File: src/rtl/fetch_sequencer_pkg.sv
// Shared CPU definitions for the fetch sequencer: word width, state encoding
// and the bundle of control strobes decoded from the state.
package fetch_sequencer_pkg;

  localparam int WORD_W = 32;

  typedef enum logic [2:0] {
    ST_IDLE     = 3'd0,
    ST_T0_ADDR  = 3'd1,
    ST_T1_READ  = 3'd2,
    ST_T2_IR    = 3'd3,
    ST_EXEC     = 3'd4,
    ST_REDIRECT = 3'd5,
    ST_HALTED   = 3'd6
  } fs_state_e;

  typedef struct packed {
    logic pc_enable;
    logic pc_inc;
    logic mar_en;
    logic mem_read;
    logic ir_en;
    logic exec_start;
    logic busy;
  } fs_ctrl_t;

endpackage

File: src/rtl/fetch_sequencer.sv
// Multi-cycle instruction fetch/execute sequencer with branch redirect, halt
// at instruction boundaries and a retired-instruction counter.
module fetch_sequencer
  import fetch_sequencer_pkg::*;
#(
  parameter int CNT_W = 16
) (
  input  logic              clk,
  input  logic              reset_n,
  input  logic              run,
  input  logic              halt_req,
  input  logic              mem_ready,
  input  logic              exec_done,
  input  logic              branch_taken,
  input  logic [WORD_W-1:0] branch_target,
  output logic              pc_enable,
  output logic              pc_inc,
  output logic [WORD_W-1:0] pc_din,
  output logic              mar_en,
  output logic              mem_read,
  output logic              ir_en,
  output logic              exec_start,
  output logic              busy,
  output logic [CNT_W-1:0]  retired
);

  fs_state_e         state_q, state_d;
  logic              first_q, first_d;
  logic [WORD_W-1:0] target_q, target_d;
  logic [CNT_W-1:0]  retired_q, retired_d;
  fs_ctrl_t          ctrl;

  always_ff @(posedge clk) begin
    if (!reset_n) begin
      state_q   <= ST_IDLE;
      first_q   <= 1'b0;
      target_q  <= '0;
      retired_q <= '0;
    end else begin
      state_q   <= state_d;
      first_q   <= first_d;
      target_q  <= target_d;
      retired_q <= retired_d;
    end
  end

  // halt_req is only looked at where an instruction ends, so a fetch in
  // flight always runs to completion.
  always_comb begin
    state_d   = state_q;
    first_d   = 1'b0;
    target_d  = target_q;
    retired_d = retired_q;
    case (state_q)
      ST_IDLE:    if (run) state_d = ST_T0_ADDR;
      ST_T0_ADDR: state_d = ST_T1_READ;
      ST_T1_READ: if (mem_ready) state_d = ST_T2_IR;
      ST_T2_IR: begin
        state_d = ST_EXEC;
        first_d = 1'b1;
      end
      ST_EXEC: begin
        if (exec_done) begin
          retired_d = retired_q + CNT_W'(1);
          if (branch_taken) begin
            target_d = branch_target;
            state_d  = ST_REDIRECT;
          end else begin
            state_d = halt_req ? ST_HALTED : ST_T0_ADDR;
          end
        end
      end
      ST_REDIRECT: state_d = halt_req ? ST_HALTED : ST_T0_ADDR;
      ST_HALTED:   state_d = ST_HALTED;
      default:     state_d = ST_IDLE;
    endcase
  end

  always_comb begin
    ctrl   = '0;
    pc_din = '0;
    case (state_q)
      ST_T0_ADDR: begin
        ctrl.pc_enable = 1'b1;
        ctrl.pc_inc    = 1'b1;
        ctrl.mar_en    = 1'b1;
        ctrl.busy      = 1'b1;
      end
      ST_T1_READ: begin
        ctrl.mem_read = 1'b1;
        ctrl.busy     = 1'b1;
      end
      ST_T2_IR: begin
        ctrl.ir_en = 1'b1;
        ctrl.busy  = 1'b1;
      end
      ST_EXEC: begin
        ctrl.exec_start = first_q;
        ctrl.busy       = 1'b1;
      end
      ST_REDIRECT: begin
        ctrl.pc_enable = 1'b1;
        ctrl.busy      = 1'b1;
        pc_din         = target_q;
      end
      default: ctrl = '0;
    endcase
  end

  assign pc_enable  = ctrl.pc_enable;
  assign pc_inc     = ctrl.pc_inc;
  assign mar_en     = ctrl.mar_en;
  assign mem_read   = ctrl.mem_read;
  assign ir_en      = ctrl.ir_en;
  assign exec_start = ctrl.exec_start;
  assign busy       = ctrl.busy;
  assign retired    = retired_q;

endmodule
File: config.mk
export PLATFORM = ihp-sg13g2
export DESIGN_NAME = fetch_sequencer
export DESIGN_NICKNAME = d
export VERILOG_FILES = /design/src/rtl/fetch_sequencer_pkg.sv /design/src/rtl/fetch_sequencer.sv
export SDC_FILE = /design/constraint.sdc
export NUM_CORES = 1
export LEC_CHECK = 0
export BUFFER_PORTS_ARGS = -buffer_cell sg13g2_buf_2
export CAP_MARGIN = 30
export CORE_MARGIN = 35
export CORE_UTILIZATION = 50
export CTS_BUF_LIST = sg13g2_buf_8
export DETAILED_ROUTE_END_ITERATION = 7
export PLACE_DENSITY = 0.91
export SLEW_MARGIN = 15
export SYNTH_ARGS = -nofsm -noshare
export SYNTH_HDL_FRONTEND = slang
export SYNTH_SLANG_ARGS = --single-unit
File: constraint.sdc
create_clock -name clk -period 1.1 [get_ports clk]
set_input_delay 0.165 -clock clk [delete_from_list [all_inputs] [get_ports clk]]
set_output_delay 0.165 -clock clk [all_outputs]
set_load 0.005 [all_outputs]
==> out/results.txt, run 1 <==
For this design the ratio of total power to cell area is 693 mW/mm2. The transition time at the pin with the least slew margin is 0.181 ns, and the standard cell core area is 0.00939 mm2. The die extent in x is 170 um, and the first-pass GRT wire length is 19.2 mm. Endpoint type of the worst setup path: an output pin. The run gives 1 as the warning count from the yosys run. Relative to the synthesized area, the layout overhead comes to 46.3%. The maximum number of pins on one net before global-route repair came out at 9.

The worst-path maximum fanout works out to 5. In this run the worst setup path begins at state_q[1]. In this run the worst hold path is classified as in2reg. For the number of well taps, the log shows 0.

The overall die height was 170 um. Clock-pin slew was measured on the worst setup and hold paths at 0.03 ns. In this run the number of H-tree levels came out at 3. The net count reported at finish was 552. Category of cells accounting for the largest share of critical-path delay: simple AND/OR/NAND/NOR gates. The number of distinct standard cells referenced by the synthesized netlist was 30; the highest attainable clock frequency was 0.832 GHz.

The clock latency reported for the late side of the worst-skew pair was 0.17 ns. In this run the register-to-register setup slack is -0.01 ns. The wire-length estimate of the detail-placed layout is 10.4 mm. Buffers placed on the I/O ports in this run total 93.

Of the total synthesized cell area, the portion taken by AND, OR, NAND and NOR gates is 29.7%. The sum of negative setup slack was -1.49 ns; the final cycle utilization of the critical path was 109%. The congestion estimate from routability-driven global placement came to 0.546. Critical path start-end classification: reg2out. The tools report the max-fanout violation count as 0. Setup violations remaining at the end of the flow were counted as 33.

The hold violation total from the final report was 0; the vias after detailed routing was 2704. The synthesized netlist occupies a cell area of 0.00497 mm2. The synthesized netlist devotes 9.64% of its cell area to compound gates.

The die covers 0.0288 mm2. The tools report the clock root buffer as buf_8. Among all stages on the critical path, the largest delay is contributed by dfrbpq_2.

Yosys attributes the largest share of cell area to dfrbpq_1, a21oi_1, and2_1. The initial antenna violation count was 0. The global router's overall resource usage is 6.01%. The initial cell density of the core came out at 52.9%. The maximum clock insertion buffer count came out at 2. The average instance in the mapped netlist occupies 15.9 um2. The number of buffers and inverters on the critical path is 3.

The post-detailed-route wirelength per cell came out at 26.5 um. The critical path goes through nand2b_2 > nor2_2 > buf_8 > buf_1 > and2_1 > buf_2. The worst register-to-register path begins at state_q[1]. Counting the buffers created by CTS gives 9. Prevailing post-synth register cell: dfrbpq_1. For the sequential area share after synthesis, the log shows 51.3%.

The total overflow left after global routing is 0. Quantity of hold-fixing buffers added after cts: 0. The startpoint kind of the worst setup timing path is a flip-flop. By area, the combinational part of the netlist is dominated by simple AND/OR/NAND/NOR gates. After the first detailed-routing iteration, the DRC count stood at 189. The delay of the slowest cell on the worst path came out at 0.19 ns.

The least setup slack across all paths after layout was -0.102 ns; the flip-flop and latch count after synthesis was 52. The final wirelength is 13.7 mm. The cell count after synthesis is 313, and the xor and xnor area share after synthesis is 1.46%. In this run the most critical hold path is launched from branch_target[20]. During I/O placement, the number of pins put on the boundary was 94. DRC violation count after routing: 0. Setup repair after global routing could not meet its margin everywhere. The checks that failed: negative setup slack.

The tools report the final-report max-slew violation count as 0. Number of standard-cell rows in the floorplan: 25. Summing internal, switching and leakage power gives 5.04 mW. The total number of clock tree sinks was 52; the number of diodes added for antenna fixing was 0.

The number of global-route vias before repair is 2693. For this run, the detailed router's first-pass iteration total came to 4. The detail route stage leaves a number of antenna-violating nets equal to 0. The post-route netlist has 31.7% of its cells at a drive strength greater than 1.

Once layout is complete, the utilization of the core stands at 77.4%. TritonCTS built the clock tree. Summed over all cells, the static leakage comes to 189 nW. The run finished, with violations left.

The top cell type by total area after synthesis is dfrbpq_1. The top cell type's share of synthesized area is 51.3%. After detailed routing, the number of vias per cell comes to 5.25. The worst-case IR drop observed on VDD is 0.00730 V. The tool flagged a number of max-cap violations equal to 0.

After synthesis, the share of cell area in mux cells is 2.92%. For the worst setup path, the data required time is 0.94 ns. The worst slew margin relative to its limit was 92.8%. Data on the critical path arrives at its endpoint at 1.04 ns. Across the routed clock network, the largest skew measured is 0.00312 ns. The clock period minus final worst setup slack came out at 1.20 ns.
## routing by layer
layer	global-route usage, %	routed length (um)	vias to the layer above
Metal1	-	-	1414
Metal2	15.7	7680	1213
Metal3	8.94	5460	77
Metal5	0	0	-
Metal4	0.138	508	0
## stage by stage
step           hold WS (ns)  setup WS (ns)  cell area [um2]  cells
2_1_floorplan         0.268         0.0811             5340    364
3_3_place_gp          0.288         0.0336             6400    487
3_5_place_dp          0.293        -0.0236             6400    487
4_1_cts               0.148        -0.0449             6860    513
5_1_grt               0.144         -0.176             7260    515
6_report              0.156         -0.102             7260    515
## cells in the mapped netlist (4+ instances only)
cell type	instances
nor3_2	5
nand2_1	37
nor3_1	4
or3_1	5
mux2_1	8
and2_1	41
nand2b_1	35
buf_1	11
nand4_1	4
xor2_1	4
o21ai_1	9
nand3_1	4
nor2_1	18
a21oi_1	41
inv_1	9
dfrbpq_1	52
buf_2	9
## worst reg2reg max path: cells and delay by family (launching register included)
family / cells / stage delay, ns
compound gates: 1 / 0.10
flops: 1 / 0.19
simple gates: 3 / 0.30
buf+inv: 4 / 0.38
## flip-flops by register name, indices dropped and copies added, names as in the netlist
register	count
target_q	32
first_q	1
retired	16
state_q	3
## cell usage in the layout, fill, tap and decap left out, types with 6 or more instances in the layout
| cell type | n |
|---|---|
| nand2b_1 | 34 |
| dfrbpq_1 | 50 |
| nand2_2 | 6 |
| o21ai_1 | 9 |
| nor3_2 | 8 |
| buf_8 | 25 |
| buf_1 | 36 |
| tiehi | 52 |
| a21oi_1 | 33 |
| a21oi_2 | 8 |
| mux2_1 | 8 |
| nor2_1 | 17 |
| buf_2 | 102 |
| nand2_1 | 31 |
| and2_1 | 41 |
| inv_1 | 13 |
## kinds of logic (layout without fill, tap and decap cells)
logic type | count (synthesis) | in the layout
compound gates | 52 | 52
mux | 8 | 8
buf+inv | 31 | 182
other cells | 1 | 52
simple gates | 164 | 164
flops | 52 | 52
xor+xnor | 5 | 5
## repair_timing
action	4_1_cts	5_1_grt
setup buffers	13	6
endpoints found under the setup margin	34	76
resized for setup	18	50
pin swaps	1	8
## where the power goes
| group | internal [mW] | switching (mW) | total, mW |
|---|---|---|---|
| registers | 2.73 | 0.0582 | 2.79 |
| logic | 0.615 | 0.550 | 1.17 |
| clock network | 0.613 | 0.466 | 1.08 |
## area by class of cell
| class | instances | area [um2] |
|---|---|---|
| tie cells | 52 | 377 |
| repair buffers | 160 | 1770 |
| clock buffers | 9 | 212 |
| fillers | 408 | 2120 |
| inverters | 9 | 49.0 |
| multi-input cells | 229 | 2280 |
| flip-flops and latches | 52 | 2550 |
| clock inverters | 4 | 21.8 |
## final timing paths
check | end | depth (start not counted)
min reg2reg | target_q[0] | 2
max reg2reg | target_q[9] | 8
min | target_q[20] | 3
max | pc_din[7] | 6
No activity file was read; power rests on OpenSTA's default activity.
==> run 2, diff against run 1 <==
Settings changed: CORE_UTILIZATION 50 to 30, PLACE_DENSITY 0.91 to 0.63.
==> run 2 against run 1 <==
The flow now finishes without violations. Die area is 37% higher. Worst setup slack better by 0.14 ns. Combinational power is 15% lower. Sequential power hardly changed. Fmax is 13% higher. Power is 3.2% lower. Utilization is 34 points lower. Routed wire length is 6.8% lower. Via count is 6.4% lower. First-iteration DRC count is 38% lower.
==> out/results.txt, run 2 (same netlist as run 1, synthesis figures left out) <==
The port buffer count was 93 (unchanged); the sequential share of power was 57.0% (+1.6 points). Setup repair after global routing could not meet its margin everywhere. The reported leakage power is 600 nW (+220%). The count of cells along the worst register-to-register path came out at 8 (unchanged).

The I/O pin count is 94 (unchanged). The final estimated routing congestion in global placement is 0.560 (+2.6%), and the remaining global-route overflow is 0 (unchanged). The max-fanout violation count came out at 0 (unchanged). Startpoint of the most critical hold path: branch_target[10].

The number of H-tree branching levels was 3 (unchanged); the net count reported at finish was 542 (-1.8%). The run gives 20.4% (-2.7 points) as the combinational power share. The final count of negative-setup-slack endpoints came out at 0 (-100%). The most critical setup path has its startpoint at state_q[1].

The tools report the HPWL after detailed placement as 10.5 mm (+1.0%). The flow ran to the end, and the final reports show no timing, DRC or antenna violations. The number of diodes added for antenna fixing is 0 (unchanged). Initial cell density of the core: 31.1% (-22 points). The logs give 118 (-38%) for the detailed router's first-iteration violation count and 52 (unchanged) for the total number of clock tree sinks.

The proportion of layout cells with a drive suffix above 1 is 30.9% (-0.76 points), and the number of maximum-capacitance violations is 0 (unchanged). The Metal4 wirelength from detailed routing is 39 um (-92%), and the number of standard-cell rows in the floorplan is 33 (+32%). The critical path is of the reg2out type. The number of nets still failing antenna checks after routing was 0 (unchanged).

The power density over cell area was 697 mW/mm2 (+0.59%). STA classifies the critical path endpoint as an output pin. The highest attainable clock frequency is 0.937 GHz (+13%), and the clock period minus final worst setup slack is 1.07 ns (-0.136 ns). The standard cell core area was 0.0160 mm2 (+70%); the overall die height was 199 um (+17%). The number of standard cells in the layout, taps in and fillers out was 505 (-1.9%); the DRC violation count after routing was 0 (unchanged). The run gives 18.5 mm (-3.6%) as the first-pass GRT wire length. Internal power contribution: 3.87 mW (-2.2%). For the hold violation total from the final report, the log shows 0 (unchanged).

The logs give 0.00255 mm2 (unchanged) for the total area of sequential cells and 92.9% (about the same) for the worst slew margin relative to its limit. The post-detailed-route via-to-cell ratio came out at 5.01 (-4.6%). The run gives 0.94 ns (about the same) as the data required time of the worst path. The peak supply drop was 0.0128 V (+75%); the end-of-flow core utilization was 43.7% (-34 points).

Number of flip-flops under the largest register name: 32 (unchanged). The logs give 0.90 ns (-0.14 ns) for the signal arrival time at the worst endpoint and 12.7 mm (-6.8%) for the final wirelength. The area after detailed placement is 0.00645 mm2 (+0.77%), and the area growth from synthesis to final layout is 40.8%. The transition time at the pin with the least slew margin was 0.179 ns (-0.00202 ns). Vias after detailed routing: 2530 (-6.4%). The part of the power in the clock network was 22.5% (+1.1 points); the clock transition at the register clock pins on the worst setup and hold paths after CTS was 0.03 ns (about the same).

Clock root buffer: buf_8. The total routed wire length on the Metal2 layer is 6.38 mm (-17%). The die extent in x was 199 um (+17%). The worst hold path cell count came out at 3 (unchanged).

The Metal3 wire length was 6.32 mm (+16%); the post-detailed-route wirelength per cell was 25.2 um (-4.9%). TritonCTS built the clock tree. Switching share of power: 20.5% (-0.80 points). In this run the critical register-to-register path is launched from state_q[1]. The tools report the footprint of the multi-input gates as 0.00223 mm2 (-2.2%).

The setup clock skew after layout was 0.00212 ns (-0.00101 ns). The run gives 0.17 ns (about the same) as the clock latency reported for the late side of the worst-skew pair. The logs give 4 (unchanged) for the number of optimization iterations in the first detailed-route pass and 487 (unchanged) for the total instance count after detailed placement.

The maximum number of pins on one net before global-route repair is 9 (unchanged), and the maximum clock insertion buffer count is 2 (unchanged). Worst min-delay path category: in2reg. The tools report the number of global-route vias before repair as 2720 (+1.0%). The global router's overall resource usage was 4.21% (-1.8 points); the power dissipated by switching net loads was 1.00 mW (-6.8%). Number of well taps: 0 (unchanged).

The number of clock buffers inserted by TritonCTS came out at 9 (unchanged). Commonest non-fill, non-tap cell in the layout: buf_2. The logs give 987 (+140%) for the number of filler instances in the final layout and 0.00699 mm2 (-3.8%) for the finished layout cell area. The initial antenna violation count was 0 (unchanged).

The register with the most flip-flops was target_q. The worst-path maximum fanout works out to 8 (+3). The worst setup path is launched from a flip-flop. The top cell types in the final layout, fill and taps aside, are buf_2, tiehi, dfrbpq_1. The final-report max-slew violation count is 0 (unchanged). The run gives 0.0395 mm2 (+37%) as the total die area. The final cycle utilization of the critical path came out at 97.0% (-12 points).
-- run 2: through the flow --
stage	setup slack (ns)	hold WS (ns)	TNS (ns)	total power, mW
global route	-0.0608	0.152	-1.89	5.07
detailed placement	-0.0163	0.291	-0.0258	3.61
CTS	-0.0151	0.143	-0.0997	4.81
floorplan	0.0811	0.268	0	3.27
finish	0.0333	0.156	0	4.87
global placement	-0.0110	0.287	-0.0856	3.60
-- run 2: final cells by class --
cell class,count,area share (%)
inverter,9,0.701
clock inverter,4,0.311
sequential,52,36.5
timing repair buffer,150,22.2
clock buffer,9,3.04
multi-input combinational,229,31.9
tie,52,5.40
-- run 2: layer usage --
metal	track usage [%]	up-vias	share of wire, %
Metal5	0	-	0
Metal4	0	0	0.31
Metal3	7.66	18	50
Metal2	9.32	1111	50
Metal1	-	1401	-
-- run 2: critical path, stage by stage (launching register included) --
cell      delay, ns
dfrbpq_2       0.19
nand2b_2       0.11
nor2_2         0.07
buf_8          0.11
buf_16         0.08
and2_1         0.09
buf_2          0.08
-- run 2: worst paths after layout --
check                      end  slack (ns)
setup / recovery    pc_din[25]        0.03
hold reg to reg   target_q[14]        0.30
setup reg to reg  target_q[23]        0.04
hold / removal    target_q[10]        0.16
-- run 2: timing repair --
action                                  4_1_cts  5_1_grt
pin swaps                                     2        2
setup buffers                                 2        3
resized for setup                            17       23
endpoints found under the setup margin       38       70
hold buffers                                  0        0
-- run 2: power groups by stage --
stage | logic (mW) | clock network, mW | registers, mW
global route | 1.09 | 1.20 | 2.79
CTS | 0.900 | 1.14 | 2.77
finish | 0.996 | 1.10 | 2.78
floorplan | 0.467 | 0 | 2.80
detailed placement | 0.815 | 0 | 2.80
global placement | 0.802 | 0 | 2.80
==> run 3, diff against run 2 <==
Settings changed: CORE_UTILIZATION 30 to 28, PLACE_DENSITY 0.63 to 0.6.
==> run 3 against run 2 <==
Design area rose by 0.55%. Cell count rose by 0.59%. Utilization fell by 2.6 points. First-iteration DRC count fell by 29%. Fmax fell by 0.70%. Via count fell by 0.95%. Critical path type unchanged. Clock power barely moved. Critical path depth did not move.
==> out/results.txt, run 3 (same netlist as run 1, synthesis figures left out) <==
The flow ran to the end, and the final reports show no timing, DRC or antenna violations. Slowest cell on the critical path: dfrbpq_2. The tools report the total routed wire length on the Metal2 layer as 6.24 mm (-2.2%). STA classifies the critical path startpoint as a flip-flop. The post-detailed-route via-to-cell ratio is 4.93 (-1.5%), and the HPWL after detailed placement is 10.7 mm (+1.2%). The number of diodes added for antenna fixing was 0 (unchanged). The final count of negative-setup-slack endpoints was 0 (unchanged). The number of maximum-capacitance violations is 0 (unchanged).

The number of flip-flops under the largest register name is 32 (unchanged). The run gives 0.565 (+0.87%) as the final estimated routing congestion in global placement. The number of standard-cell rows in the floorplan is 34 (+3.0%). Traced cell by cell, the critical path runs through nand2b_1 > nor2_2 > buf_8 > buf_16 > and2_1 > buf_2.

Setup repair after global routing could not meet its margin everywhere. The clock transition at the register clock pins on the worst setup and hold paths after CTS works out to 0.03 ns (about the same). The tools report the highest attainable clock frequency as 0.931 GHz (-0.70%).

The remaining global-route overflow was 0 (unchanged); the power density over cell area was 693 mW/mm2 (-0.59%). The reported leakage power is 660 nW (+10%), and the number of nets still failing antenna checks after routing is 0 (unchanged). The run gives 0 (unchanged) as the number of well taps. The peak supply drop came out at 0.0235 V (+84%).

Clock root buffer: buf_8. The final wirelength is 12.6 mm (-1.2%), and the quantity of hold-fixing buffers added after cts is 0 (unchanged). The final-report max-slew violation count was 0 (unchanged). The Metal3 wire length was 6.32 mm (about the same); the vias after detailed routing was 2506 (-0.95%). The detailed router's first-iteration violation count is 84 (-29%). The DRC violation count after routing is 0 (unchanged). The worst-path maximum fanout was 8 (unchanged); the delay of the slowest cell on the worst path was 0.19 ns (about the same). Worst hold slack: 0.158 ns (+0.00240 ns).

The transition time at the pin with the least slew margin was 0.210 ns (+0.0308 ns). The number of buffers and inverters on the critical path works out to 3 (unchanged). For the total number of clock tree sinks, the log shows 52 (unchanged). The run gives 0.94 ns (about the same) as the data required time of the worst path. Signal arrival time at the worst endpoint: 0.91 ns (about the same). The post-detailed-route wirelength per cell came out at 24.8 um (-1.8%).

The tools report the number of optimization iterations in the first detailed-route pass as 4 (unchanged). For the hold violation total from the final report, the log shows 0 (unchanged). The overall power of the completed layout was 4.87 mW (about the same); the setup clock skew after layout was 0.00127 ns (-0.000842 ns). The tools report the maximum number of pins on one net before global-route repair as 9 (unchanged). The critical path start-end classification was reg2out. The worst min-delay path category is in2reg. The final cycle utilization of the critical path was 97.7% (+0.69 points); the worst slew margin relative to its limit was 91.6% (-1.2 points). Initial antenna violation count: 0 (unchanged). For the number of H-tree branching levels, the log shows 3 (unchanged).

The die extent in x came out at 203 um (+2.3%). The I/O pin count came out at 94 (unchanged). The register with the most flip-flops was target_q. The initial cell density of the core was 29.1% (-2.0 points); the Metal4 wirelength from detailed routing was 21 um (-46%). The proportion of layout cells with a drive suffix above 1 was 29.5% (-1.4 points); the global router's overall resource usage was 4.02% (-0.19 points). The library cells used most frequently in the layout, excluding fill and tap cells, are buf_2, tiehi, dfrbpq_1. The max-fanout violation count was 0 (unchanged). The run gives 2 (unchanged) as the maximum clock insertion buffer count.

For the number of global-route vias before repair, the log shows 2710 (-0.37%). TritonCTS built the clock tree. The overall die height was 203 um (+2.3%); the net count reported at finish was 545 (+0.55%). The number of clock buffers inserted by TritonCTS is 9 (unchanged), and the first-pass GRT wire length is 18.5 mm (about the same).

The port buffer count works out to 93 (unchanged). The worst setup path is captured at an output pin. For the total die area, the log shows 0.0413 mm2 (+4.6%). The clock latency reported for the late side of the worst-skew pair came out at 0.17 ns (about the same). The run gives 0.0171 mm2 (+6.9%) as the standard cell core area.

In this design, the largest share of critical-path delay is due to simple AND/OR/NAND/NOR gates. The area growth from synthesis to final layout was 41.5%; the clock period minus final worst setup slack was 1.07 ns (+0.00757 ns). Commonest non-fill, non-tap cell in the layout: buf_2.
run 3: changes by cell type in the layout (fill, tap and decap cells not counted), sizes merged:
cell  previous run  this run
buf            159       162
run 3: per-stage QoR:
stage	area (um2)	TNS [ns]	utilization (%)	std cells	setup WS [ns]
floorplan	5340	0	-	364	0.0811
global placement	6530	0	38.2	488	0.00342
detailed placement	6530	-0.145	38.2	488	-0.0404
CTS	6860	-0.000406	40.2	503	-0.000406
global route	7030	-1.34	41.1	508	-0.0561
finish	7030	0	41.1	508	0.0257
run 3: metal layers:
layer	share of wire [%]	vias up	track usage (%)
Metal1	-	1404	-
Metal2	50	1093	8.66
Metal3	50	9	7.48
Metal4	0.17	0	0
Metal5	0	-	0
run 3: power by group:
| group | switching, mW | internal, mW |
|---|---|---|
| logic | 0.473 | 0.542 |
| clock network | 0.467 | 0.613 |
| registers | 0.0455 | 2.73 |
| total | 0.986 | 3.89 |
run 3: worst reg2reg max path: stages (launching register included):
cell and delay (ns):
dfrbpq_2 0.19, nand2b_1 0.10, buf_2 0.10, nor3_2 0.12, buf_8 0.11, buf_8 0.08
buf_2 0.09, nand2b_1 0.09, a21oi_2 0.06
run 3: final timing paths:
kind                                         from           end  slack, ns  depth (start not counted)
worst max-delay path                   state_q[1]    pc_din[23]       0.03                          6
worst max register to register         state_q[1]  target_q[27]       0.05                          8
worst min-delay path            branch_target[15]  target_q[15]       0.16                          3
worst min register to register       target_q[13]  target_q[13]       0.30                          2
run 3: cell type report:
cell class	count	area (um2)
Sequential cell	52	2550
Multi-Input combinational cell	229	2200
Clock buffer	9	212
Inverter	9	49.0
Timing Repair Buffer	153	1610
Fill cell	1121	10100
Tie cell	52	377
Clock inverter	4	21.8
run 3: what timing repair did:
action | in CTS | in global routing
pin swaps | 1 | 3
resized for setup | 14 | 22
setup buffers | 2 | 5
endpoints found under the setup margin | 39 | 73
